### src/rtl/seq_datapath_pkg.sv
// Shared types and pure datapath functions for seq_datapath: command/op/shift encodings,
// FSM states, flag bit positions, and the shifter/ALU evaluated on a wide word and masked to width.
package seq_datapath_pkg;

    typedef enum logic [1:0] {CMD_MOVI = 2'b00, CMD_MOV = 2'b01, CMD_ALU = 2'b10, CMD_CMP = 2'b11} cmd_e;
    typedef enum logic [1:0] {OP_ADD = 2'b00, OP_SUB = 2'b01, OP_AND = 2'b10, OP_MVN = 2'b11} alu_op_e;
    typedef enum logic [1:0] {SH_NONE = 2'b00, SH_LSL1 = 2'b01, SH_LSR1 = 2'b10, SH_ASR1 = 2'b11} shift_e;
    typedef enum logic [1:0] {S_IDLE = 2'b00, S_LOAD = 2'b01, S_EXEC = 2'b10, S_WB = 2'b11} state_e;

    localparam int FLAG_Z = 0;
    localparam int FLAG_V = 1;
    localparam int FLAG_N = 2;

    // Functions work on a 64-bit word so one definition serves any WIDTH below 64.
    localparam int MAX_W = 64;
    typedef logic [MAX_W-1:0] word_t;

    typedef struct packed {
        word_t res;
        logic  ovf;
    } alu_out_t;

    function automatic word_t width_mask(int w);
        return ~(~word_t'(0) << w);
    endfunction

    function automatic logic msb_of(word_t x, int w);
        return |(x & (word_t'(1) << (w - 1)));
    endfunction

    function automatic word_t shift_fn(word_t v, shift_e s, int w);
        word_t m;
        word_t r;
        word_t msb;
        m   = width_mask(w);
        r   = v & m;
        msb = (r >> (w - 1)) & word_t'(1);
        case (s)
            SH_LSL1: r = (r << 1) & m;
            SH_LSR1: r = r >> 1;
            SH_ASR1: r = (r >> 1) | (msb << (w - 1));
            default: r = v & m;
        endcase
        return r;
    endfunction

    function automatic alu_out_t alu_fn(word_t a, word_t b, alu_op_e op, int w);
        alu_out_t o;
        word_t    m;
        word_t    am;
        word_t    bm;
        logic     sa;
        logic     sb;
        logic     sr;
        m     = width_mask(w);
        am    = a & m;
        bm    = b & m;
        sa    = msb_of(am, w);
        sb    = msb_of(bm, w);
        o.ovf = 1'b0;
        case (op)
            OP_ADD: begin
                o.res = (am + bm) & m;
                sr    = msb_of(o.res, w);
                o.ovf = (sa == sb) && (sr != sa);
            end
            OP_SUB: begin
                o.res = (am - bm) & m;
                sr    = msb_of(o.res, w);
                o.ovf = (sa != sb) && (sr != sa);
            end
            OP_AND:  o.res = am & bm;
            default: o.res = ~bm & m;
        endcase
        return o;
    endfunction

endpackage

### src/rtl/seq_datapath_if.sv
// Command/status bundle between a controller (master) and seq_datapath (slave).
interface seq_datapath_if #(
    parameter int WIDTH = 16,
    parameter int NREGS = 8,
    parameter int IMM_W = 5
);
    localparam int AW = $clog2(NREGS);

    logic             start;
    logic [1:0]       cmd;
    logic [1:0]       alu_op;
    logic [1:0]       shift;
    logic [AW-1:0]    rd;
    logic [AW-1:0]    rn;
    logic [AW-1:0]    rm;
    logic             use_imm;
    logic [IMM_W-1:0] imm;
    logic             ext_we;
    logic [AW-1:0]    ext_waddr;
    logic [WIDTH-1:0] ext_wdata;
    logic [AW-1:0]    dbg_raddr;
    logic [WIDTH-1:0] dbg_rdata;
    logic             busy;
    logic             done;
    logic [WIDTH-1:0] result;
    logic [2:0]       flags;

    modport master (
        output start, cmd, alu_op, shift, rd, rn, rm, use_imm, imm,
               ext_we, ext_waddr, ext_wdata, dbg_raddr,
        input  dbg_rdata, busy, done, result, flags
    );

    modport slave (
        input  start, cmd, alu_op, shift, rd, rn, rm, use_imm, imm,
               ext_we, ext_waddr, ext_wdata, dbg_raddr,
        output dbg_rdata, busy, done, result, flags
    );
endinterface

### src/rtl/seq_datapath_regfile.sv
// dp_regfile: NREGS x WIDTH register file, one write port, A/B operand registers loaded
// from two read paths on load_i, plus a combinational debug read. Async active-high reset.
module dp_regfile #(
    parameter int WIDTH = 16,
    parameter int NREGS = 8,
    localparam int AW   = $clog2(NREGS)
) (
    input  logic             clk,
    input  logic             reset,
    input  logic             we_i,
    input  logic [AW-1:0]    waddr_i,
    input  logic [WIDTH-1:0] wdata_i,
    input  logic             load_i,
    input  logic [AW-1:0]    rn_i,
    input  logic [AW-1:0]    rm_i,
    output logic [WIDTH-1:0] a_o,
    output logic [WIDTH-1:0] b_o,
    input  logic [AW-1:0]    dbg_raddr_i,
    output logic [WIDTH-1:0] dbg_rdata_o
);
    logic [WIDTH-1:0] regs_q [NREGS];
    logic [WIDTH-1:0] a_q;
    logic [WIDTH-1:0] b_q;

    always_ff @(posedge clk or posedge reset) begin
        if (reset) begin
            for (int i = 0; i < NREGS; i++) regs_q[i] <= '0;
        end else if (we_i) begin
            regs_q[waddr_i] <= wdata_i;
        end
    end

    always_ff @(posedge clk or posedge reset) begin
        if (reset) begin
            a_q <= '0;
            b_q <= '0;
        end else if (load_i) begin
            a_q <= regs_q[rn_i];
            b_q <= regs_q[rm_i];
        end
    end

    assign a_o         = a_q;
    assign b_o         = b_q;
    assign dbg_rdata_o = regs_q[dbg_raddr_i];
endmodule

### src/rtl/seq_datapath.sv
// Self-sequencing datapath: regfile, operand regs, shifter, ALU, C reg and flags under a
// read->execute->writeback FSM. Define SEQ_DATAPATH_NV_FLAGS_EN to add N/V flags.
//
// state  | meaning
// IDLE   | waiting for start; external regfile writes allowed
// LOAD   | A <= R[rn], B <= R[rm]
// EXEC   | C and flags <= ALU(Ain, Bin)
// WB     | R[rd] <= C (not for CMP); done asserted
module seq_datapath
    import seq_datapath_pkg::*;
#(
    parameter int WIDTH = 16,
    parameter int NREGS = 8,
    parameter int IMM_W = 5
) (
    input  logic           clk,
    input  logic           reset,
    seq_datapath_if.slave  bus
);
    localparam int AW = $clog2(NREGS);

    state_e           state_q, state_d;
    cmd_e             cmd_q;
    alu_op_e          op_q;
    shift_e           shift_q;
    logic [AW-1:0]    rd_q, rn_q, rm_q;
    logic             use_imm_q;
    logic [IMM_W-1:0] imm_q;
    logic [WIDTH-1:0] a_q, b_q, c_q, c_d;
    logic             z_q, z_d;

    logic             accept;
    logic [WIDTH-1:0] a_in, b_in, b_sh, imm_sext, imm_zext;
    alu_op_e          op_in;
    word_t            b_sh_full;
    alu_out_t         alu_out;
    logic             rf_we;
    logic [AW-1:0]    rf_waddr;
    logic [WIDTH-1:0] rf_wdata;
    logic             unused_hi;

    assign accept = (state_q == S_IDLE) && bus.start;

    always_ff @(posedge clk or posedge reset) begin
        if (reset) begin
            state_q   <= S_IDLE;
            cmd_q     <= CMD_MOVI;
            op_q      <= OP_ADD;
            shift_q   <= SH_NONE;
            rd_q      <= '0;
            rn_q      <= '0;
            rm_q      <= '0;
            use_imm_q <= 1'b0;
            imm_q     <= '0;
            c_q       <= '0;
            z_q       <= 1'b0;
        end else begin
            state_q <= state_d;
            if (accept) begin
                cmd_q     <= cmd_e'(bus.cmd);
                op_q      <= alu_op_e'(bus.alu_op);
                shift_q   <= shift_e'(bus.shift);
                rd_q      <= bus.rd;
                rn_q      <= bus.rn;
                rm_q      <= bus.rm;
                use_imm_q <= bus.use_imm;
                imm_q     <= bus.imm;
            end
            if (state_q == S_EXEC) begin
                c_q <= c_d;
                z_q <= z_d;
            end
        end
    end

    // MOVI needs no register operands, so it skips LOAD.
    always_comb begin
        state_d = state_q;
        case (state_q)
            S_IDLE: if (bus.start) state_d = (cmd_e'(bus.cmd) == CMD_MOVI) ? S_EXEC : S_LOAD;
            S_LOAD: state_d = S_EXEC;
            S_EXEC: state_d = S_WB;
            S_WB:   state_d = S_IDLE;
            default: state_d = S_IDLE;
        endcase
    end

    assign imm_sext  = {{(WIDTH-IMM_W){imm_q[IMM_W-1]}}, imm_q};
    assign imm_zext  = {{(WIDTH-IMM_W){1'b0}}, imm_q};
    assign b_sh_full = shift_fn(word_t'(b_q), shift_q, WIDTH);
    assign b_sh      = b_sh_full[WIDTH-1:0];

    always_comb begin
        a_in  = '0;
        b_in  = '0;
        op_in = OP_ADD;
        case (cmd_q)
            CMD_MOVI: b_in = imm_sext;
            CMD_MOV:  b_in = b_sh;
            CMD_ALU: begin
                a_in  = a_q;
                b_in  = use_imm_q ? imm_zext : b_sh;
                op_in = op_q;
            end
            default: begin
                a_in  = a_q;
                b_in  = use_imm_q ? imm_zext : b_sh;
                op_in = OP_SUB;
            end
        endcase
    end

    assign alu_out   = alu_fn(word_t'(a_in), word_t'(b_in), op_in, WIDTH);
    assign c_d       = alu_out.res[WIDTH-1:0];
    assign z_d       = (c_d == '0);
    assign unused_hi = ^{alu_out.res[MAX_W-1:WIDTH], b_sh_full[MAX_W-1:WIDTH], alu_out.ovf};

`ifdef SEQ_DATAPATH_NV_FLAGS_EN
    logic n_q, v_q;

    always_ff @(posedge clk or posedge reset) begin
        if (reset) begin
            n_q <= 1'b0;
            v_q <= 1'b0;
        end else if (state_q == S_EXEC) begin
            n_q <= c_d[WIDTH-1];
            v_q <= alu_out.ovf;
        end
    end

    always_comb begin
        bus.flags         = '0;
        bus.flags[FLAG_N] = n_q;
        bus.flags[FLAG_V] = v_q;
        bus.flags[FLAG_Z] = z_q;
    end
`else
    always_comb begin
        bus.flags         = '0;
        bus.flags[FLAG_Z] = z_q;
    end
`endif

    // External writes only land while IDLE, so they never collide with writeback.
    assign rf_we    = ((state_q == S_WB) && (cmd_q != CMD_CMP)) || ((state_q == S_IDLE) && bus.ext_we);
    assign rf_waddr = (state_q == S_WB) ? rd_q : bus.ext_waddr;
    assign rf_wdata = (state_q == S_WB) ? c_q : bus.ext_wdata;

    dp_regfile #(.WIDTH(WIDTH), .NREGS(NREGS)) u_regfile (
        .clk         (clk),
        .reset       (reset),
        .we_i        (rf_we),
        .waddr_i     (rf_waddr),
        .wdata_i     (rf_wdata),
        .load_i      (state_q == S_LOAD),
        .rn_i        (rn_q),
        .rm_i        (rm_q),
        .a_o         (a_q),
        .b_o         (b_q),
        .dbg_raddr_i (bus.dbg_raddr),
        .dbg_rdata_o (bus.dbg_rdata)
    );

    assign bus.busy   = (state_q != S_IDLE);
    assign bus.done   = (state_q == S_WB);
    assign bus.result = c_q;
endmodule
### src/flat_wrapper.sv
// flat-port wrapper written by rule: the top's interface ports become plain ports
module seq_datapath_flat import seq_datapath_pkg::*;
#(
    parameter int WIDTH = 16,
    parameter int NREGS = 8,
    parameter int IMM_W = 5
)
  (clk, reset, bus_start, bus_cmd, bus_alu_op, bus_shift, bus_rd, bus_rn, bus_rm, bus_use_imm, bus_imm, bus_ext_we, bus_ext_waddr, bus_ext_wdata, bus_dbg_raddr, bus_dbg_rdata, bus_busy, bus_done, bus_result, bus_flags);
  seq_datapath_if #(.WIDTH(WIDTH), .NREGS(NREGS), .IMM_W(IMM_W)) bus_i ();
  input  logic clk;
  input  logic reset;
  input wire logic [$bits(bus_i.start)-1:0] bus_start;
  input wire logic [$bits(bus_i.cmd)-1:0] bus_cmd;
  input wire logic [$bits(bus_i.alu_op)-1:0] bus_alu_op;
  input wire logic [$bits(bus_i.shift)-1:0] bus_shift;
  input wire logic [$bits(bus_i.rd)-1:0] bus_rd;
  input wire logic [$bits(bus_i.rn)-1:0] bus_rn;
  input wire logic [$bits(bus_i.rm)-1:0] bus_rm;
  input wire logic [$bits(bus_i.use_imm)-1:0] bus_use_imm;
  input wire logic [$bits(bus_i.imm)-1:0] bus_imm;
  input wire logic [$bits(bus_i.ext_we)-1:0] bus_ext_we;
  input wire logic [$bits(bus_i.ext_waddr)-1:0] bus_ext_waddr;
  input wire logic [$bits(bus_i.ext_wdata)-1:0] bus_ext_wdata;
  input wire logic [$bits(bus_i.dbg_raddr)-1:0] bus_dbg_raddr;
  output wire logic [$bits(bus_i.dbg_rdata)-1:0] bus_dbg_rdata;
  output wire logic [$bits(bus_i.busy)-1:0] bus_busy;
  output wire logic [$bits(bus_i.done)-1:0] bus_done;
  output wire logic [$bits(bus_i.result)-1:0] bus_result;
  output wire logic [$bits(bus_i.flags)-1:0] bus_flags;
  assign bus_i.start = bus_start;
  assign bus_i.cmd = bus_cmd;
  assign bus_i.alu_op = bus_alu_op;
  assign bus_i.shift = bus_shift;
  assign bus_i.rd = bus_rd;
  assign bus_i.rn = bus_rn;
  assign bus_i.rm = bus_rm;
  assign bus_i.use_imm = bus_use_imm;
  assign bus_i.imm = bus_imm;
  assign bus_i.ext_we = bus_ext_we;
  assign bus_i.ext_waddr = bus_ext_waddr;
  assign bus_i.ext_wdata = bus_ext_wdata;
  assign bus_i.dbg_raddr = bus_dbg_raddr;
  assign bus_dbg_rdata = bus_i.dbg_rdata;
  assign bus_busy = bus_i.busy;
  assign bus_done = bus_i.done;
  assign bus_result = bus_i.result;
  assign bus_flags = bus_i.flags;
  seq_datapath #(.WIDTH(WIDTH), .NREGS(NREGS), .IMM_W(IMM_W)) u_core (.clk(clk), .reset(reset), .bus(bus_i));
endmodule
### config.mk
export PLATFORM = asap7
export DESIGN_NAME = seq_datapath_flat
export DESIGN_NICKNAME = d
export VERILOG_FILES = /design/src/rtl/seq_datapath_pkg.sv /design/src/rtl/seq_datapath_if.sv /design/src/rtl/seq_datapath_regfile.sv /design/src/rtl/seq_datapath.sv /design/src/flat_wrapper.sv
export SDC_FILE = /design/constraint.sdc
export NUM_CORES = 1
export LEC_CHECK = 0
export BUFFER_PORTS_ARGS = -buffer_cell BUFx2_ASAP7_75t_R
export CAP_MARGIN = 20
export CORE_ASPECT_RATIO = 0.7
export CORE_MARGIN = 2
export CORE_UTILIZATION = 65
export CORNER = BC
export DETAILED_ROUTE_END_ITERATION = 6
export PLACE_DENSITY_LB_ADDON = 0.12
export SETUP_SLACK_MARGIN = 20.0
export SLEW_MARGIN = 20
export SYNTH_ARGS = -nofsm -noshare
export SYNTH_HDL_FRONTEND = slang
export SYNTH_SLANG_ARGS = --single-unit
### constraint.sdc
# times in ps, capacitances in fF
create_clock -name clk -period 830 [get_ports clk]
set_input_delay 124.5 -clock clk [delete_from_list [all_inputs] [get_ports clk]]
set_output_delay 124.5 -clock clk [all_outputs]
set_load 0.5 [all_outputs]
==> results of run 1 <==
==> how the worst min path moves through the flow <==
| stage | startpoint | end | slack (ps) | cells past startpoint |
|---|---|---|---|---|
| after floorplan | u_core.bus.result[0] | u_core.bus.result[0] | 38 | 1 |
| after global placement | u_core.bus.result[0] | u_core.bus.result[0] | 40 | 1 |
| after detailed placement | u_core.bus.result[0] | u_core.bus.result[0] | 40 | 1 |
| after CTS | u_core.bus.result[0] | u_core.bus.result[0] | 41 | 1 |
| after global routing | u_core.bus.result[0] | u_core.bus.result[0] | 43 | 1 |
| final | u_core.bus.result[0] | u_core.bus.result[0] | 41 | 1 |
==> worst max-delay path: stages, from the launching register on <==
cell and delay, ps:
DFFASRHQNx1 75, INVx1 62, AO21x1 44, NAND2x1 70
AND2x2 26, XNOR2x2 27, FAx1 28, FAx1 24
MAJx2 26, MAJx2 24, OA221x2 28, OR4x1 27
AND3x1 15, OR4x1 23, OR4x1 27, AOI211x1 10
AO32x1 19
==> routing by layer <==
layer	track usage, %	vias up
M1	-	6423
M2	34.6	10100
M3	24.9	1976
M4	6.42	131
M5	1.74	16
M6	0.278	0
M7	0	-
==> power groups by stage <==
stage | sequential (mW) | combinational [mW] | clock (mW)
after floorplan | 0.820 | 2.37 | 0
after global placement | 0.900 | 2.55 | 0
after detailed placement | 0.901 | 2.59 | 0
after CTS | 0.895 | 2.60 | 0.379
after global routing | 0.910 | 2.72 | 0.391
final | 0.901 | 2.65 | 0.378
==> final cells by class <==
cell class | instances | area [um2]
tie cells | 202 | 8.84
well taps | 114 | 3.32
flip-flops and latches | 200 | 75.8
multi-input cells | 1344 | 135
clock inverters | 14 | 2.96
inverters | 137 | 6.02
repair buffers | 101 | 8.65
clock buffers | 18 | 5.54
fillers | 1782 | 96.7
==> per-stage QoR <==
step | power (mW) | hold slack, ps | std cells | setup slack, ps
final | 3.93 | 41.1 | 2130 | 244
after global routing | 4.02 | 42.9 | 2130 | 231
after CTS | 3.87 | 40.5 | 2126 | 258
after detailed placement | 3.49 | 40.4 | 2094 | 264
after global placement | 3.45 | 40.1 | 2088 | 271
after floorplan | 3.19 | 38.1 | 2021 | 327
==> layout by cell type, fill, tap and decap left out, drive strengths merged, types with 34 or more instances in the layout <==
| master | n |
|---|---|
| NOR2 | 115 |
| INV | 144 |
| AO21 | 194 |
| OA211 | 172 |
| BUF | 119 |
| AND2 | 43 |
| OA21 | 227 |
| OR3 | 85 |
| TIEHI | 200 |
| NAND2 | 313 |
| OR2 | 34 |
| DFFASRHQN | 200 |
==> flip-flops by register name, summed over array words and instances, names as in the netlist, 2 cells and up <==
register	cells
u_core.bus.result	16
u_core.op_q	2
u_core.rd_q	3
u_core.cmd_q	2
u_core.state_q	2
u_core.u_regfile.a_o	16
u_core.u_regfile.regs_q	128
u_core.rm_q	3
u_core.shift_q	2
u_core.u_regfile.b_o	16
u_core.rn_q	3
u_core.imm_q	5
==> cell families after synthesis <==
logic type / after synthesis
DFF: 200
xor gates and xnor gates: 31
and+or+nand+nor: 639
AOI/OAI and AO/OA: 663
other: 2
buffers and inverters: 275
adders and majority gates: 11
==> flow_metrics.py, run 1 <==
metrics = {
    "cts": {
        "clock_latency_ps": 65,
        "cts_resized": 0,
        "cts_setup_buffers": 0,
        "cts-root-buf": "BUFx8",
        "hold_buffers": 0,
        "clk_pin_slew_ps": 14,
        "cts.path.max_buffers": 2,
        "cts_sinks": 200,
        "cts_tree": "built",
        "numCtsBuffers": 17,
        "htree_num_levels": 4,
    },
    "logic_synthesis": {
        "yosysSeqAreaShare_pct": 33.4,
        "yosysTopAreaCellShare_pct": 33.4,
        "synth_compound_area_share_pct": 31.2,
        "netlist_instances": 1821,
        "syn_area_um2": 227,
        "synth_comb_area_leader": "compound AO/OA/AOI/OAI gates",
        "synth_warnings": 1,
        "synth-seq-cells": 200,
        "post-synth-top-area-cell": "DFFASRHQNx1",
        "synth_xor_area_share_pct": 2.20,
        "synth.distinct_cells": 42,
        "yosys.area_share.adder_pct": 0.701,
        "synth.most_common_cell": "NAND2x1",
        "synth_top_flop_cell": "DFFASRHQNx1",
        "synth-simple-area-share_pct": 25.2,
        "synth-async-reset-ratio_pct": 100,
        "syn_avg_cell_area_um2": 0.124,
        "synthTopCellsByCount": "312 x NAND2x1, 227 x OA21x2, 200 x DFFASRHQNx1",
        "synthTopCellsByArea": "DFFASRHQNx1 33%, NAND2x1 12%, OA21x2 10%",
    },
    "placed_design": {
        "dp_hpwl_um": 4230,
        "io_buffers": 81,
        "place_congestion": 0.627,
        "place_area_um2": 237,
    },
    "min_path": {
        "hold_class": "reg -> reg",
    },
    "route": {
        "wl_m3_um": 2710,
        "routed_wl_um": 6100,
        "wl_m4_um": 1210,
        "drtPass1Iterations": 4,
        "drt_iter0_drc": 652,
        "drc": 0,
        "vias_per_cell": 8.74,
        "wl_m2_um": 2040,
        "ant_nets": 0,
        "highest_layer": "M6",
        "num_vias": 18600,
        "detail_route.wl_per_cell_um": 2.86,
    },
    "die": {
        "rows": 57,
        "dieArea_um2": 517,
        "ios": 84,
        "initial_core_util_pct": 66.2,
        "die_w_um": 26.3,
        "core_um2": 342,
        "die_height_um": 19.6,
    },
    "setup_path": {
        "crit_path_end_kind": "flip-flop",
        "startpoint_type": "flip-flop",
        "endpoint": "u_core.z_q",
        "critPathKind": "reg -> reg",
        "worst_ep_arrival_time_ps": 631,
        "reg2reg_from": "u_core.op_q[0]",
        "reg2reg_depth": 16,
        "worstSetupStartpoint": "u_core.op_q[0]",
        "timing.critical_path.fanout_max": 23,
        "required_ps": 875,
        "r2r-end": "u_core.z_q",
        "reg2reg_slack_ps": 244,
    },
    "sta": {
        "max_slew_margin_pct": 20.5,
        "setup_violations": 0,
        "fin_skew_ps": 8.21,
        "fin_crit_ps": 586,
        "tns_ps": 0,
        "rsz0062_at_grt": "false",
        "min_period_over_period_pct": 70.6,
        "hold_viol_final": 0,
        "maxSlewViolCount": 0,
        "max_freq_mhz": 1710,
        "tightest_slew_ps": 254,
    },
    "grt": {
        "grt_pass1_vias": 15200,
        "grt_pass1_wl_um": 8980,
        "grt_max_degree": 103,
        "grt-ovfl-total": 0,
        "grtUsageTotal_pct": 13.8,
    },
    "final_layout": {
        "layout.nets": 2052,
        "area_growth_syn_to_layout_pct": 8.40,
        "fin_area_um2": 246,
        "final_util_pct": 71.8,
        "drive_gt1_share_pct": 33.4,
        "diodes": 0,
    },
    "power": {
        "p_comb_share_pct": 67.4,
        "seqPwrFrac_pct": 22.9,
        "leakage_nw": 136,
        "intPower_mw": 2.21,
        "switchingPower_mw": 1.71,
        "pwr-share-clk_pct": 9.6,
        "ir_worst_vdd_v": 0.00681,
        "sw_frac_of_total_pct": 43.6,
        "power.density_nw_per_um2": 16000,
    },
    "run_status": {
        "run_status": "finished, final reports clean",
    },
    "flow_run": {
        "drv_cap": 0,
    },
}
(Power assumes the default switching activity.)
==> run 2, diff against run 1 <==
--- a/config.mk
+++ b/config.mk
@@ -9,7 +9,7 @@
 export CAP_MARGIN = 20
 export CORE_ASPECT_RATIO = 0.7
 export CORE_MARGIN = 2
-export CORE_UTILIZATION = 65
+export CORE_UTILIZATION = 63
 export CORNER = BC
 export DETAILED_ROUTE_END_ITERATION = 6
 export PLACE_DENSITY_LB_ADDON = 0.12
==> constraint.sdc (replaced) <==
# times in ps, capacitances in fF
create_clock -name clk -period 550 [get_ports clk]
set_input_delay 82.5 -clock clk [delete_from_list [all_inputs] [get_ports clk]]
set_output_delay 82.5 -clock clk [all_outputs]
set_load 0.5 [all_outputs]
==> flow_metrics.py, run 2 (synthesis gave the netlist of run 1 again) <==
metrics = {
    "final_layout": {
        "regArea_um2": 75.8,
        "layout_commonest_cell": "NAND2x1",
        "fin_area_um2": 246,
        "drive_gt1_share_pct": 33.6,
        "area_growth_syn_to_layout_pct": 8.41,
        "regMostFlops": "u_core.u_regfile.regs_q",
        "largest_reg_flops": 128,
        "multiInputGateArea_um2": 135,
        "num-fill-cells": 1939,
        "layout_common_cells": "312 x NAND2x1, 227 x OA21x2, 200 x DFFASRHQNx1, 200 x TIEHIx1, 194 x AO21x1",
        "diodes": 0,
        "layout.nets": 2057,
    },
    "cts": {
        "cts_setup_buffers": 0,
        "numCtsBuffers": 17,
        "htree_num_levels": 4,
        "clock_latency_ps": 65,
        "cts-root-buf": "BUFx8",
        "cts_resized": 0,
        "cts.path.max_buffers": 2,
        "cts_tree": "built",
        "clk_pin_slew_ps": 16,
        "cts_sinks": 200,
        "hold_buffers": 0,
    },
    "grt": {
        "grtUsageTotal_pct": 13.5,
        "grt_pass1_vias": 15700,
        "grt_pass1_wl_um": 8990,
        "grt_max_degree": 82,
        "grt-ovfl-total": 0,
    },
    "power": {
        "power.density_nw_per_um2": 24000,
        "leakage_nw": 135,
        "power.total_mw": 5.91,
        "ir_worst_vdd_v": 0.0106,
    },
    "sta": {
        "tns_ps": 0,
        "max_freq_mhz": 2060,
        "tightest_slew_ps": 220,
        "min_period_over_period_pct": 88.4,
        "fin_crit_ps": 486,
        "maxSlewViolCount": 0,
        "rsz0062_at_grt": "false",
        "setup_violations": 0,
        "max_slew_margin_pct": 31.2,
        "setup_ws_ps": 63.5,
        "fin_skew_ps": 7.94,
        "hold_viol_final": 0,
    },
    "placed_design": {
        "place_ws_ps": 78.2,
        "io_buffers": 81,
        "place_area_um2": 237,
        "dp_hpwl_um": 4220,
        "place_congestion": 0.641,
    },
    "setup_path": {
        "crit_chain": "BUFx3 > INVx1 > NAND2x1 > AND2x2 > XNOR2x2 > FAx1 > FAx1 > MAJx2 > MAJx2 > OA221x2 > OR4x1 > AND3x1 > OR4x1 > OR4x1 > AOI211x1 > AO32x1",
        "crit_path_end_kind": "flip-flop",
        "timing.critical_path.fanout_max": 30,
        "crit_buf_inv": 2,
        "reg2reg_from": "u_core.cmd_q[1]",
        "cpMaxStageDelayCell": "DFFASRHQNx1",
        "startpoint_type": "flip-flop",
        "worstSetupStartpoint": "u_core.cmd_q[1]",
        "critPathKind": "reg -> reg",
        "worst_ep_arrival_time_ps": 533,
        "crit_family": "simple AND/OR/NAND/NOR gates",
        "crit_path_frequent_cell": "OR4x1",
        "critPathMaxStageDelay_ps": 56,
        "required_ps": 596,
    },
    "die": {
        "ios": 84,
        "dieArea_um2": 530,
        "core_um2": 353,
        "die_height_um": 19.9,
        "initial_core_util_pct": 64.1,
        "rows": 58,
        "die_w_um": 26.7,
    },
    "route": {
        "detail_route.wl_per_cell_um": 2.82,
        "routed_wl_um": 6030,
        "vias_per_cell": 8.65,
        "drtPass1Iterations": 4,
        "wl_m4_um": 1160,
        "ant_nets": 0,
        "wl_m3_um": 2700,
        "drc": 0,
        "wl_m2_um": 2070,
        "drt_iter0_drc": 515,
        "num_vias": 18500,
    },
    "min_path": {
        "hold_class": "in -> reg",
        "worstHoldStart": "bus_imm[1]",
    },
    "run_status": {
        "run_status": "finished, final reports clean",
    },
    "flow_run": {
        "drv_cap": 0,
    },
}
run 2: changes by cell type in the layout (fill, tap and decap cells not counted):
cell,change
INVx3,-1
BUFx10,-5
CKINVDCx6p67,+2
BUFx16f,+1
BUFx3,+14
BUFx6f,-5
CKINVDCx5p33,-3
CKINVDCx8,+1
BUFx8,+1
run 2: metal layers:
layer	global-route usage, %	vias to the layer above	part of all wire [%]
M1	-	6434	-
M4	5.73	122	19
M2	33.7	10100	34
M3	25.1	1840	45
M6	0	0	0.083
M5	1.78	10	1.5
M7	0	-	0
run 2: power breakdown:
group	internal (mW)	switching, mW	total [mW]
Sequential	0.952	0.377	1.33
Clock	0.320	0.259	0.579
Combinational	2.06	1.94	4.00
Total	3.33	2.58	5.91
run 2: final cells by class:
class / instances / share of cell area [%]
multi-input combinational: 1344 / 54.8
sequential: 200 / 30.9
tie: 202 / 3.60
timing repair buffer: 106 / 3.44
inverter: 137 / 2.45
clock buffer: 19 / 2.33
tap: 116 / 1.38
clock inverter: 13 / 1.20
run 2: stage by stage:
stage               util [%]  instances  hold slack, ps
detailed placement      67.0       2104            40.4
floorplan                  -       2021            38.1
global placement        67.0       2104            39.8
global route            69.5       2137            25.8
finish                  69.5       2137            29.1
CTS                     69.4       2136            29.0
run 2: path summary, 6_finish.rpt:
kind,slack (ps),end,cells after the start
setup / recovery,64,u_core.z_q,16
min in group asynchronous,31,u_core.u_regfile.regs_q[70],2
hold / removal,29,u_core.imm_q[1],3
hold reg to reg,41,u_core.bus.result[0],1
setup reg to reg,64,u_core.z_q,16
max in group asynchronous,422,u_core.u_regfile.regs_q[99],3
run 2: worst min-delay path: cells and delay by family:
family | cells | cell delay [ps]
AOI/OAI and AO/OA | 1 | 5
buffers and inverters | 1 | 11
and+or+nand+nor | 1 | 7
